File: config.mk
export PLATFORM = ihp-sg13g2
export DESIGN_NAME = simd_shift_sequencer
export DESIGN_NICKNAME = d
export VERILOG_FILES = /design/src/rtl/simd_shift_sequencer.sv
export SDC_FILE = /design/constraint.sdc
export NUM_CORES = 1
export LEC_CHECK = 0
export BUFFER_PORTS_ARGS = -buffer_cell sg13g2_buf_2
export CAP_MARGIN = 15
export CORE_MARGIN = 18
export CORE_UTILIZATION = 30
export CTS_CLUSTER_DIAMETER = 150
export CTS_CLUSTER_SIZE = 6
export DETAILED_ROUTE_END_ITERATION = 10
export PLACE_DENSITY = 0.56
export SLEW_MARGIN = 0
export SYNTH_ARGS = -nofsm -noshare
export SYNTH_HDL_FRONTEND = slang
export SYNTH_SLANG_ARGS = --single-unit
File: constraint.sdc
create_clock -name clk -period 1.2 [get_ports clk]
set_clock_uncertainty 0.1 [all_clocks]
set_input_delay 0.06 -clock clk [delete_from_list [all_inputs] [get_ports clk]]
set_output_delay 0.06 -clock clk [all_outputs]
set_load 0.01 [all_outputs]
File: src/rtl/simd_shift_sequencer.sv
// rtl/simd_shift_sequencer.sv - iterates a one-bit lane-masked shift in_amt times behind valid/ready ports.
// Optional per-lane arithmetic right shift is enabled by defining SIMD_SEQ_ARITH_EN.
module simd_shift_sequencer #(
   parameter int WIDTH = 16,
   parameter int AMT_W = 4
) (
   input  logic             clk,
   input  logic             rst,
   input  logic             in_valid,
   output logic             in_ready,
   input  logic [WIDTH-1:0] in_data,
   input  logic [1:0]       in_mode,
   input  logic             in_left,
   input  logic [AMT_W-1:0] in_amt,
   input  logic             in_arith,
   output logic             out_valid,
   input  logic             out_ready,
   output logic [WIDTH-1:0] out_data,
   output logic             busy
);

   typedef enum logic [1:0] {S_IDLE, S_SHIFT, S_DONE} state_t;

   state_t           state_q, state_d;
   logic [WIDTH-1:0] data_q, data_d;
   logic [AMT_W-1:0] cnt_q, cnt_d;
   logic [1:0]       mode_q, mode_d;
   logic             left_q, left_d;
   logic             arith_q, arith_d;

   logic [WIDTH-1:0] msb_mask, lsb_mask, fill, step;

   // Lane boundary masks; mode 11 falls through to the single 16-bit lane.
   always_comb begin
      msb_mask = 16'h8000;
      lsb_mask = 16'h0001;
      case (mode_q)
         2'b00: begin msb_mask = 16'h8888; lsb_mask = 16'h1111; end
         2'b01: begin msb_mask = 16'h8080; lsb_mask = 16'h0101; end
         default: ;
      endcase
   end

`ifdef SIMD_SEQ_ARITH_EN
   assign fill = arith_q ? (data_q & msb_mask) : '0;
`else
   logic unused_arith;
   assign unused_arith = arith_q;
   assign fill = '0;
`endif

   always_comb begin
      if (left_q) step = {data_q[WIDTH-2:0], 1'b0} & ~lsb_mask;
      else        step = ({1'b0, data_q[WIDTH-1:1]} & ~msb_mask) | fill;
   end

   always_comb begin
      state_d = state_q;
      data_d  = data_q;
      cnt_d   = cnt_q;
      mode_d  = mode_q;
      left_d  = left_q;
      arith_d = arith_q;
      case (state_q)
         S_IDLE: begin
            if (in_valid) begin
               data_d  = in_data;
               cnt_d   = in_amt;
               mode_d  = in_mode;
               left_d  = in_left;
               arith_d = in_arith;
               state_d = (in_amt != '0) ? S_SHIFT : S_DONE;
            end
         end
         S_SHIFT: begin
            data_d = step;
            cnt_d  = cnt_q - AMT_W'(1);
            if (cnt_q == AMT_W'(1)) state_d = S_DONE;
         end
         S_DONE: begin
            if (out_ready) state_d = S_IDLE;
         end
         default: state_d = S_IDLE;
      endcase
   end

   always_ff @(posedge clk) begin
      if (rst) begin
         state_q <= S_IDLE;
         data_q  <= '0;
         cnt_q   <= '0;
         mode_q  <= 2'b00;
         left_q  <= 1'b0;
         arith_q <= 1'b0;
      end else begin
         state_q <= state_d;
         data_q  <= data_d;
         cnt_q   <= cnt_d;
         mode_q  <= mode_d;
         left_q  <= left_d;
         arith_q <= arith_d;
      end
   end

   assign in_ready  = (state_q == S_IDLE);
   assign out_valid = (state_q == S_DONE);
   assign busy      = (state_q != S_IDLE);
   assign out_data  = data_q;

   logic unused_in_arith;
   assign unused_in_arith = in_arith;

endmodule
# == Word-level counts from Yosys, hierarchy flattened ==
# Cells that the tools add are included.
# W data, S select, Z words.
# op_classes
muxes,12
bitwise,4
eq_ne,7
addsub,1
n_reduce_logical,8
# op_table
op,count
$mux W16,2
$not A16 Y16,2
$pmux W16 S2,1
$pmux W13 S2,1
$pmux W12 S2,1
$and A15 B16 Y16,1
$and A16 B16 Y16,1
$mux W2,4
$pmux W4 S2,1
$pmux W2 S3,1
$eq A2 B1 Y1 const B,2
$eq A4 B1 Y1 const B,1
$logic_not A2 Y1,2
$mux W4,1
$ne A2 B2 Y1 const B,2
$reduce_and A2 Y1,2
$reduce_bool A2 Y1,2
$reduce_bool A4 Y1,1
$sub A4 B1 Y4 const B,1
$reduce_and A3 Y1,1
$eq A2 B2 Y1 const B,1
$ne A2 B1 Y1 const B,1
# totals
regBits,25
word_cells,37
output_inout_bits,19
input_bits,28

# == Depth between registers and ports, before layout ==
# Gate-level depths: netlist of the first run.
# logic_depth
ltp_word,6
ltp_mapped,7
mapped_depth_nobuf,5

# == Worst setup path after synthesis of the first run ==
# OpenSTA, ideal clock, no wires.
# synth_timing
kind,flip-flop to flip-flop
from,register state_q[0]
to,register cnt_q[1]
t_arrival_ps,694
slack_ps,279
required_time_ps,973
n_path_buf,2
stages_incl_launch_ff,7
setup_time_ps,127
synth_period_minus_slack_ps,921
path_cell_list,dfrbpq_1 -> or2_2 -> and2_1 -> buf_8 -> buf_16 -> a21oi_2 -> nor3_2
# synth_between
elab_chain_cells,3
word_cells_on_any_way,6
classes_between,eq/ne (2); mux (1); reduce/logical (3)
# synth_lines
item,line,source
from (decl),24,"state_t state_q, state_d;"
from (signal assigned),96,state_q <= state_d;
$eq A2 B1 Y1 / $logic_not A2 Y1 (equally long branches),64,case (state_q)
$reduce_bool A2 Y1 (no source line) / $ne A2 B2 Y1 (equally long branches),--,
$reduce_and A2 Y1 (no source line),--,
to (signal assigned),98,cnt_q <= cnt_d;
to (decl),26,"logic [AMT_W-1:0] cnt_q, cnt_d;"
# Several ways; a longest one is shown, not always the timed one.
# A chain may end at the register's enable or synchronous reset.

# == Final worst setup path of the first run ==
# layout_timing
from,input port in_valid
to,"register data_q[2], in the netlist out_data[2]"
# layout_between
elab_chain_cells,2
# layout_lines
item,line,source
from (decl),9,"input logic in_valid,"
$ne A2 B2 Y1 (no source line),--,
$reduce_and A2 Y1 (no source line),--,
to (signal assigned),97,data_q <= data_d;
to (decl),25,"logic [WIDTH-1:0] data_q, data_d;"
# Every way passes these cells.

==> results of run 1 <==
logic make-up after synthesis:
logic type / Yosys count
AO/OA/AOI/OAI: 38
buffers and inverters: 19
multiplexers: 9
flip-flops: 25
other: 1
AND/OR/NAND/NOR: 83
power by group:
group          switching (mW)  internal (mW)
combinational           0.404          0.390
clock                   0.205          0.162
sequential              0.115           1.33
synth_stat cells (all sizes together):
cell type / number / area, µm²
a21oi: 14 / 138
a221oi: 16 / 232
a22oi: 2 / 21.7
and2: 3 / 27.2
and3: 1 / 12.7
buf: 12 / 241
dfrbpq: 25 / 1220
inv: 7 / 49.0
mux2: 9 / 163
nand2: 13 / 102
nand2b: 6 / 59.9
nand3: 5 / 45.4
nand4: 1 / 10.9
nor2: 30 / 254
nor2b: 4 / 39.9
nor3: 11 / 172
nor4: 6 / 76.2
o21ai: 6 / 54.4
or2: 3 / 30.8
tiehi: 1 / 7.26
worst max-delay path: cells and delay by family:
| family | cells | cell delay [ns] |
|---|---|---|
| buf+inv | 4 | 0.66 |
| simple gates | 4 | 0.38 |
timing repair:
action / 4_1_cts / 5_1_grt
setup endpoints to repair: 0 / 3
hold buffers: 9 / 0
hold endpoints to repair: 9 / 0
setup buffers: 0 / 8
gates resized for setup: 0 / 1
through the flow:
stage | power [mW] | utilization (%) | cells | hold slack (ns)
floorplan | 2.00 | - | 199 | 0.0207
global placement | 2.20 | 35.9 | 251 | 0.138
detailed placement | 2.21 | 35.9 | 251 | 0.140
CTS | 2.60 | 38.4 | 268 | 0.00398
global route | 2.76 | 39.0 | 276 | 0.00506
finish | 2.60 | 39.0 | 276 | -0.00364
layer usage:
metal | up-vias | part of all wire (%) | track usage [%]
Metal5 | - | 0 | 0
Metal3 | 19 | 45 | 8.13
Metal1 | 829 | - | -
Metal4 | 0 | 0.86 | 0
Metal2 | 630 | 54 | 12.8
final cells by class:
class / count / share of cell area, %
tie cells: 25 / 4.78
clock buffers: 5 / 1.91
clock inverters: 3 / 0.431
inverters: 7 / 1.29
repair buffers: 81 / 21.2
multi-input cells: 130 / 38.0
flip-flops and latches: 25 / 32.3
flip-flops by register name, summed over array words and instances (netlist names):
register  count
state_q       2
mode_q        2
cnt_q         4
left_q        1
out_data     16
final timing paths:
check	start	endpoint	slack, ns	depth (start not counted)
worst max register to register	state_q[0]$_SDFFE_PP0P_	out_data[2]$_SDFFE_PP0P_	0.13	6
worst max-delay path	in_valid	out_data[2]$_SDFFE_PP0P_	0.08	8
worst min register to register	mode_q[0]$_SDFFE_PP0P_	mode_q[0]$_SDFFE_PP0P_	0.22	2
worst min-delay path	in_data[15]	out_data[15]$_SDFFE_PP0P_	-0.004	3
placed cells by master (no fill, tap or decap), drive strengths merged:
cell,n
nor4,6
nand3,5
a21oi,14
dlygate4sd3,9
a22oi,2
buf,77
inv,10
nor3,11
and3,1
nand2b,6
nand4,1
nor2b,4
and2,3
mux2,9
dfrbpq,25
nor2,30
o21ai,6
tiehi,25
or2,3
a221oi,16
nand2,13
==> key figures, run 1 <==
Place
  • Port-buffer cells: 45
  • Place WS: just over 0.09 ns
  • DP HPWL: between 5000 and 6000 µm
  • Placer Congestion: roughly 0.5
  • Post-DP Area: approximately 3500 µm²

Timing
  • Worst Max-Slew Pin Slew: approximately 0.22 ns
  • Final setup violation count: 0
  • RSZ-0062 raised after global routing: false
  • Max Freq: ~890 MHz
  • Setup TNS: 0 ns
  • Max-fanout violation count: 0
  • Endpoints failing hold: 1
  • WHS: -0.00364 ns
  • Fin crit share: between 90% and 100%
  • Fin worst setup slack: 0.0754 ns
  • Final Max Slew Viols: 0
  • Final min period: 1.12 ns
  • Max-slew headroom: approximately nine tenths

Die
  • Row Count: 26
  • Die ar.: approximately 18000 µm²
  • Tapcell Cnt: 0
  • Initial Util: a little under a third
  • Chip height: 135 µm
  • Core Area: 9720 µm²
  • Die W: roughly 140 µm
  • Top Ports: between 40 and 50

Drt
  • Metal4 Routed Length: 57 µm
  • DR pass1 iterations: 4
  • Vias: 1478
  • Via density: 5.36
  • WL Metal3: roughly 3000 µm
  • Metal2 WL: 3610 µm
  • Routed WL: 6660 µm
  • # DRC: 0
  • Detail Route Antenna Nets: 0
  • 1st-iter DRT viols: 84
  • Routed len/inst: roughly 24 µm

GRT
  • GR Util All Layers: between 5 and 6%
  • Antenna violations before repair: 0
  • Grt total ovfl: 0
  • Vias in the first global route: 1566
  • First-pass GRT wire length: about 10000 µm
  • Largest net degree at the start of global routing: 9

Setup path
  • Worst-path fanout max: 8
  • Worst path max stage delay: around 0.34 ns
  • CP max-delay cell: dlygate4sd3_1
  • Critical Path RT: 1.17 ns
  • Setup CP Type: input port to register
  • Cell Chain, Critical Path: dlygate4sd3_1, buf_2, or2_2, and2_2, buf_8, buf_1, nor2_2, nor3_2
  • Critical path startpoint category: input port
  • Crit end category: register
  • Critical Path AT: about 1.1 ns

Logic synthesis
  • Mux contribution to synthesized area: between 5 and 6%
  • Mapped Cells: roughly 180
  • Synth Cell Area: 2960 µm²
  • Xor/xnor share of the synthesized area: 0%
  • Compound-Gate Fraction of Synth Area: between 10% and 20%
  • Synth unique cells: 33
  • Largest family of logic cells by synthesized area: simple AND/OR/NAND/NOR gates
  • YS warnings: 1
  • Simple-gate share of the synthesized area: between 20% and 30%
  • Post-synthesis sequential area ratio: 41.3%
  • Syn_area_per_cell: approximately 17 µm²
  • #FFs+latches synth: 25

Layout
  • N_diodes: 0
  • Share of post-route cells with drive strength above 1: between 30% and 40%
  • Footprint of the multi-input gates: between 1000 and 1500 µm²
  • Synth-to-layout area growth: 28.0%
  • Layout Nets: just over 300
  • FILL cells: 658
  • Design area: between 3000 and 4000 µm²
  • Sequential cell area: approximately 1200 µm²

Power
  • Peak supply drop: 5.00 mV
  • Static Leak: roughly 380 nW
  • Pwr dens: 686 nW/µm²

Hold path
  • Hold crit path type: input port to register

Clocking
  • Worst skew pair latency: around 0.21 ns
  • Total CTS buffers: 5
  • CTS max path bufs: 2
  • Clock slew at reported path FFs: ~0.05 ns
  • H-Tree Depth: 2
  • CTS Sinks: 25
  • Root Buffer: buf_4
  • CTS tree: done

Outcome
  • Failing checks: negative hold slack
  • Status: complete, but fails checks

Run
  • Max-cap viol count: 0
No activity file was read; power rests on OpenSTA's default activity.
==> run 2, diff against run 1 <==
--- a/config.mk
+++ b/config.mk
@@ -5,6 +5,7 @@
 export SDC_FILE = /design/constraint.sdc
 export NUM_CORES = 1
 export LEC_CHECK = 0
+export ABC_AREA = 1
 export BUFFER_PORTS_ARGS = -buffer_cell sg13g2_buf_2
 export CAP_MARGIN = 15
 export CORE_MARGIN = 18
==> key figures, run 2 <==
Setup path
  • Worst-path fanout max: 7 (-1)
  • R2R cell count: 6 (unchanged)
  • Worst path max stage delay: 0.25 ns (-0.09 ns)
  • Top cell by count, worst path: nor2_1
  • Crit end category: register
  • Worst R2R Setup Slack: 0.15 ns (+0.02 ns)
  • Critical path startpoint category: register
  • Reg-to-reg endpoint: cnt_q[3]$_SDFFE_PP0P_
  • Setup CP Type: register to register
  • Crit path buf inv count: 1 (-3)
  • CP max-delay cell: dfrbpq_1
  • Critical path destination: cnt_q[3]$_SDFFE_PP0P_
  • Cell Chain, Critical Path: buf_1, nor2_1, nand2_2, nand3_1, nand2_1, nor2_1
  • Beginning of the critical path: state_q[0]$_SDFFE_PP0P_
  • Stages on worst setup path: 6 (-2)
  • Critical Path AT: 1.03 ns (-0.07 ns)
  • Top Family by Delay on Critical Path: simple AND/OR/NAND/NOR gates
  • Critical Path RT: 1.18 ns (about the same)
  • R2r startpoint: state_q[0]$_SDFFE_PP0P_

Power
  • Pwr Total: 2.67 mW (+2.5%)
  • Clock network power share: 13.2% (-0.9 points)
  • Pwr dens: 708 nW/µm² (+3.2%)
  • Psw: 0.769 mW (+6.2%)
  • Peak supply drop: 4.43 mV (-11%)
  • Int Power: 1.90 mW (+1.1%)
  • Sw frac: 28.8% (+1.0 points)
  • Static Leak: 351 nW (-8.3%)
  • Logic gate share of total power: 31.6% (+1.1 points)
  • Seq pwr share: 55.3% (about the same)

GRT
  • GRT Metal4 Usage: 0% (unchanged)
  • Largest net degree at the start of global routing: 9 (unchanged)
  • GRT busiest layer: Metal2
  • First-pass GRT wire length: 10000 µm (-1.4%)
  • Antenna violations before repair: 0 (unchanged)
  • Vias in the first global route: 1631 (+4.2%)
  • Grt total ovfl: 0 (unchanged)
  • GR Metal2 Demand/Resource: 12.9% (+0.097 points)
  • GR Util All Layers: 5.05% (-0.032 points)
  • Metal3 Resource Use GR: 7.95% (-0.18 points)

Clocking
  • Root Buffer: buf_4
  • H-Tree Depth: 2 (unchanged)
  • CTS max path bufs: 2 (unchanged)
  • CTS Sinks: 25 (unchanged)
  • Total CTS buffers: 5 (unchanged)
  • CTS tree: done
  • Worst skew pair latency: 0.20 ns (about the same)
  • Clock slew at reported path FFs: 0.05 ns (about the same)
  • Post-CTS setup buffer count: 0 (unchanged)

Outcome
  • Status: finished clean

Layout
  • Layout Nets: 336 (+11%)
  • N_diodes: 0 (unchanged)
  • Most common cell after layout, fill and taps aside: buf_2
  • Share of post-route cells with drive strength above 1: 20.1% (-12 points)
  • Max FFs per register: 16 (unchanged)
  • Most frequent cells in the layout: buf_2 (49), a21oi_1 (43), o21ai_1 (30)
  • Synth-to-layout area growth: 31.4%
  • Design area: 3770 µm² (-0.67%)
  • Util after Layout: 40.9% (+1.9 points)
  • FILL cells: 629 (-4.4%)
  • Post-route insts no fill: 309 (+12%)

Drt
  • Vias: 1565 (+5.9%)
  • Routed WL: 6200 µm (-7.0%)
  • Detail Route Antenna Nets: 0 (unchanged)
  • 1st-iter DRT viols: 58 (-31%)
  • Routed len/inst: 20.0 µm (-17%)
  • Via density: 5.06 (-5.4%)
  • DR pass1 iterations: 4 (unchanged)
  • # DRC: 0 (unchanged)

Timing
  • Fin crit share: 87.8% (-5.9 points)
  • RSZ-0062 raised after global routing: false
  • Endpoints failing hold: 0 (-1)
  • Final setup violation count: 0 (unchanged)
  • Max Freq: 949 MHz (+6.7%)
  • Final min period: 1.05 ns (-0.0705 ns)
  • Setup TNS: 0 ns (unchanged)
  • Final Max Slew Viols: 0 (unchanged)
  • WHS: 0.0112 ns (+0.0148 ns)
  • Max-fanout violation count: 0 (unchanged)
  • Fin worst setup slack: 0.146 ns (+0.0705 ns)
  • Worst Max-Slew Pin Slew: 0.204 ns (-0.0198 ns)
  • Max-slew headroom: 91.9% (+0.79 points)

Die
  • Die ar.: 17900 µm² (-2.4%)
  • Core Area: 9210 µm² (-5.2%)
  • Tapcell Cnt: 0 (unchanged)
  • Initial Util: 31.1% (+0.64 points)
  • Top Ports: 47 (unchanged)
  • Die W: 134 µm (-1.2%)
  • Chip height: 134 µm (-1.2%)
  • Row Count: 25 (-3.8%)

Logic synthesis
  • Mapped Cells: 210 (+20%)
  • List of most frequent post-synthesis cells: a21oi_1 (43), o21ai_1 (30), nand2_1 (27)
  • Top FF cell, synth: dfrbpq_1
  • Largest cells by area after synthesis: dfrbpq_1 (43%), a21oi_1 (14%), o21ai_1 (9.5%)
  • Synth Cell Area: 2870 µm² (-3.2%)
  • Area leader, netlist: dfrbpq_1
  • Synth unique cells: 22 (-33%)
  • Top cell type's share of synthesized area: 42.7% (+1.4 points)
  • YS warnings: 1 (unchanged)
  • Count leader, synth: a21oi_1
  • Post-synthesis sequential area ratio: 42.7% (+1.4 points)
  • Syn_area_per_cell: 13.7 µm² (-19%)
  • #FFs+latches synth: 25 (unchanged)

Place
  • Post-DP Area: 3430 µm² (-1.9%)
  • Port-buffer cells: 45 (unchanged)
  • DP HPWL: 5080 µm (-3.3%)
  • Placed Instances: 286 (+14%)
  • Place WS: 0.103 ns (+0.00936 ns)
  • Placer Congestion: 0.481 (-2.0%)

Run
  • Max-cap viol count: 0 (unchanged)

Hold path
  • Hold crit path type: input port to register
==> run 2: final cells by class <==
cell class                      instances  area (µm²)  area share [%]
Multi-Input combinational cell        153        1310            34.7
Sequential cell                        25        1220            32.5
Timing Repair Buffer                   80         846            22.4
Tie cell                               25         181            4.82
Inverter                               18         118            3.13
Clock buffer                            5        72.6            1.93
Clock inverter                          3        16.3           0.434
==> run 2: tightest hold or removal path, delay by kind of cell <==
family	cells	cell delay, ns
buffers and inverters	1	0.07
and+or+nand+nor	1	0.08
AOI/OAI and AO/OA	1	0.07
==> run 2: kinds of logic after synthesis <==
kind of cell / synth area share, %
flip-flops: 42.7
AND/OR/NAND/NOR: 22.1
other: 0.253
buffers and inverters: 11.4
AO/OA/AOI/OAI: 23.5
==> run 2: power groups by stage <==
stage / clock network, mW / registers, mW / logic, mW
final: 0.351 / 1.47 / 0.842
after detailed placement: 0 / 1.49 / 0.819
after CTS: 0.368 / 1.48 / 0.853
after global placement: 0 / 1.49 / 0.815
after global routing: 0.400 / 1.50 / 0.960
after floorplan: 0 / 1.48 / 0.586
==> run 2: per-layer routing <==
layer / wire length [µm] / vias to the layer above
Metal5: 0 / -
Metal4: 49 / 0
Metal3: 2750 / 16
Metal2: 3400 / 659
Metal1: - / 890
==> run 2: worst min path at each step <==
stage / from / endpoint / depth (start not counted)
final: in_valid / left_q$_SDFFE_PP0P_ / 3
after global routing: in_valid / left_q$_SDFFE_PP0P_ / 3
after CTS: in_data[3] / out_data[3]$_SDFFE_PP0P_ / 4
after detailed placement: rst / cnt_q[2]$_SDFFE_PP0P_ / 2
after global placement: rst / cnt_q[1]$_SDFFE_PP0P_ / 2
after floorplan: rst / cnt_q[1]$_SDFFE_PP0P_ / 1
==> run 2: repair_timing <==
action	in CTS	in global routing
resized for setup	0	2
hold buffers	15	0
setup endpoints to repair	0	16
endpoints found under the hold margin	16	0
==> run 3, diff against run 2 <==
--- a/config.mk
+++ b/config.mk
@@ -9,11 +9,11 @@
 export BUFFER_PORTS_ARGS = -buffer_cell sg13g2_buf_2
 export CAP_MARGIN = 15
 export CORE_MARGIN = 18
-export CORE_UTILIZATION = 30
+export CORE_UTILIZATION = 31
 export CTS_CLUSTER_DIAMETER = 150
 export CTS_CLUSTER_SIZE = 6
 export DETAILED_ROUTE_END_ITERATION = 10
-export PLACE_DENSITY = 0.56
+export PLACE_DENSITY = 0.57
 export SLEW_MARGIN = 0
 export SYNTH_ARGS = -nofsm -noshare
 export SYNTH_HDL_FRONTEND = slang
==> key figures, run 3 (same netlist as run 2, synthesis figures left out) <==
Run
  • Max-cap viol count: 0 (unchanged)

Clocking
  • Root Buffer: buf_4
  • H-Tree Depth: 2 (unchanged)
  • CTS tree: done
  • CTS max path bufs: 2 (unchanged)
  • Clock slew at reported path FFs: 0.05 ns (about the same)
  • Worst skew pair latency: 0.20 ns (about the same)
  • CTS Sinks: 25 (unchanged)
  • Total CTS buffers: 5 (unchanged)

Layout
  • Share of post-route cells with drive strength above 1: 19.7% (-0.32 points)
  • Most frequent cells in the layout: buf_2 (50), a21oi_1 (43), o21ai_1 (30)
  • Max FFs per register: 16 (unchanged)
  • Util after Layout: 41.4% (+0.54 points)
  • Footprint of the multi-input gates: 1310 µm² (unchanged)
  • Most common cell after layout, fill and taps aside: buf_2
  • FILL cells: 597 (-5.1%)
  • Synth-to-layout area growth: 30.5%
  • Sequential cell area: 1220 µm² (unchanged)
  • Design area: 3740 µm² (-0.67%)
  • N_diodes: 0 (unchanged)
  • Layout Nets: 336 (unchanged)

GRT
  • Grt total ovfl: 0 (unchanged)
  • Antenna violations before repair: 0 (unchanged)
  • Largest net degree at the start of global routing: 9 (unchanged)
  • Vias in the first global route: 1608 (-1.4%)
  • GR Util All Layers: 5.18% (+0.13 points)
  • First-pass GRT wire length: 10100 µm (+0.72%)

Drt
  • DR pass1 iterations: 4 (unchanged)
  • Via density: 5.04 (-0.45%)
  • Vias: 1558 (-0.45%)
  • Routed len/inst: 20.5 µm (+2.2%)
  • # DRC: 0 (unchanged)
  • 1st-iter DRT viols: 64 (+10%)
  • Routed WL: 6330 µm (+2.2%)
  • Detail Route Antenna Nets: 0 (unchanged)

Die
  • Chip height: 132 µm (-1.2%)
  • Die W: 132 µm (-1.2%)
  • Die ar.: 17500 µm² (-2.4%)
  • Core Area: 9030 µm² (-2.0%)
  • Tapcell Cnt: 0 (unchanged)
  • Row Count: 25 (unchanged)
  • Initial Util: 31.8% (+0.63 points)
  • Top Ports: 47 (unchanged)

Setup path
  • Worst-path fanout max: 8 (+1)
  • Critical Path RT: 1.17 ns (about the same)
  • Crit end category: register
  • Critical Path AT: 1.06 ns (+0.03 ns)
  • Critical path startpoint category: register
  • Setup CP Type: register to register

Timing
  • Worst Max-Slew Pin Slew: 0.195 ns (-0.00880 ns)
  • RSZ-0062 raised after global routing: false
  • Final Max Slew Viols: 0 (unchanged)
  • Endpoints failing hold: 0 (unchanged)
  • Max-fanout violation count: 0 (unchanged)
  • Fin crit share: 91.0% (+3.1 points)
  • Max-slew headroom: 92.2% (+0.35 points)
  • Final min period: 1.09 ns (+0.0377 ns)
  • Max Freq: 916 MHz (-3.4%)
  • Setup TNS: 0 ns (unchanged)
  • Final setup violation count: 0 (unchanged)

Outcome
  • Status: finished clean

Hold path
  • Hold crit path type: input port to register

Power
  • Pwr dens: 711 nW/µm² (+0.46%)
  • Static Leak: 345 nW (-1.9%)
  • Peak supply drop: 6.47 mV (+46%)

Place
  • Placer Congestion: 0.496 (+3.0%)
  • Port-buffer cells: 45 (unchanged)
  • DP HPWL: 5130 µm (+1.1%)
  • Post-DP Area: 3420 µm² (about the same)
-- run 3: changes by cell type in the layout (fill, tap and decap cells not counted), sizes merged --
cell / before / now
dlygate4sd3: 15 / 14
buf: 70 / 71
-- run 3: per-layer routing --
layer   up-vias  wire length [µm]  track usage, %
Metal3       16              2830            8.24
Metal4        0                53               0
Metal2      652              3460            13.1
Metal1      890                 -               -
Metal5        -                 0               0
-- run 3: final cells by class --
| class | instances | area share, % |
|---|---|---|
| sequential | 25 | 32.7 |
| clock inverter | 3 | 0.436 |
| clock buffer | 5 | 1.94 |
| tie | 25 | 4.85 |
| timing repair buffer | 80 | 22.0 |
| multi-input combinational | 153 | 35.0 |
| inverter | 18 | 3.10 |
-- run 3: critical path, cell delays in order, from the launching register on --
cell and delay, ns:
dfrbpq_1 0.26, o21ai_1 0.16, buf_8 0.12, buf_1 0.17, nand2_1 0.08, a21oi_1 0.08
-- run 3: per-stage QoR --
stage | setup WS, ns | hold slack, ns | power [mW] | std cells
6_report | 0.108 | 0.00835 | 2.66 | 309
3_3_place_gp | 0.124 | 0.0961 | 2.30 | 287
5_1_grt | 0.0239 | 0.0153 | 2.84 | 309
3_5_place_dp | 0.119 | 0.0988 | 2.31 | 287
4_1_cts | 0.102 | 0.000779 | 2.69 | 309
2_1_floorplan | 0.240 | 0.0127 | 2.06 | 234
-- run 3: repair_timing --
action / in CTS / in global routing
resized for setup: 0 / 0
setup buffers: 0 / 0
hold buffers: 14 / 0
hold endpoints to repair: 15 / 0
-- run 3: power breakdown --
| part | switching, mW | internal (mW) |
|---|---|---|
| clock network | 0.188 | 0.162 |
| registers | 0.107 | 1.36 |
| logic | 0.481 | 0.361 |
-- run 3: worst paths after layout --
path | start | endpoint | slack, ns | cells after the start
worst max-delay path | state_q[0]$_SDFFE_PP0P_ | cnt_q[2]$_SDFFE_PP0P_ | 0.11 | 5
worst min-delay path | in_valid | mode_q[0]$_SDFFE_PP0P_ | 0.008 | 3
worst max register to register | state_q[0]$_SDFFE_PP0P_ | cnt_q[2]$_SDFFE_PP0P_ | 0.11 | 5
worst min register to register | mode_q[0]$_SDFFE_PP0P_ | mode_q[0]$_SDFFE_PP0P_ | 0.20 | 2
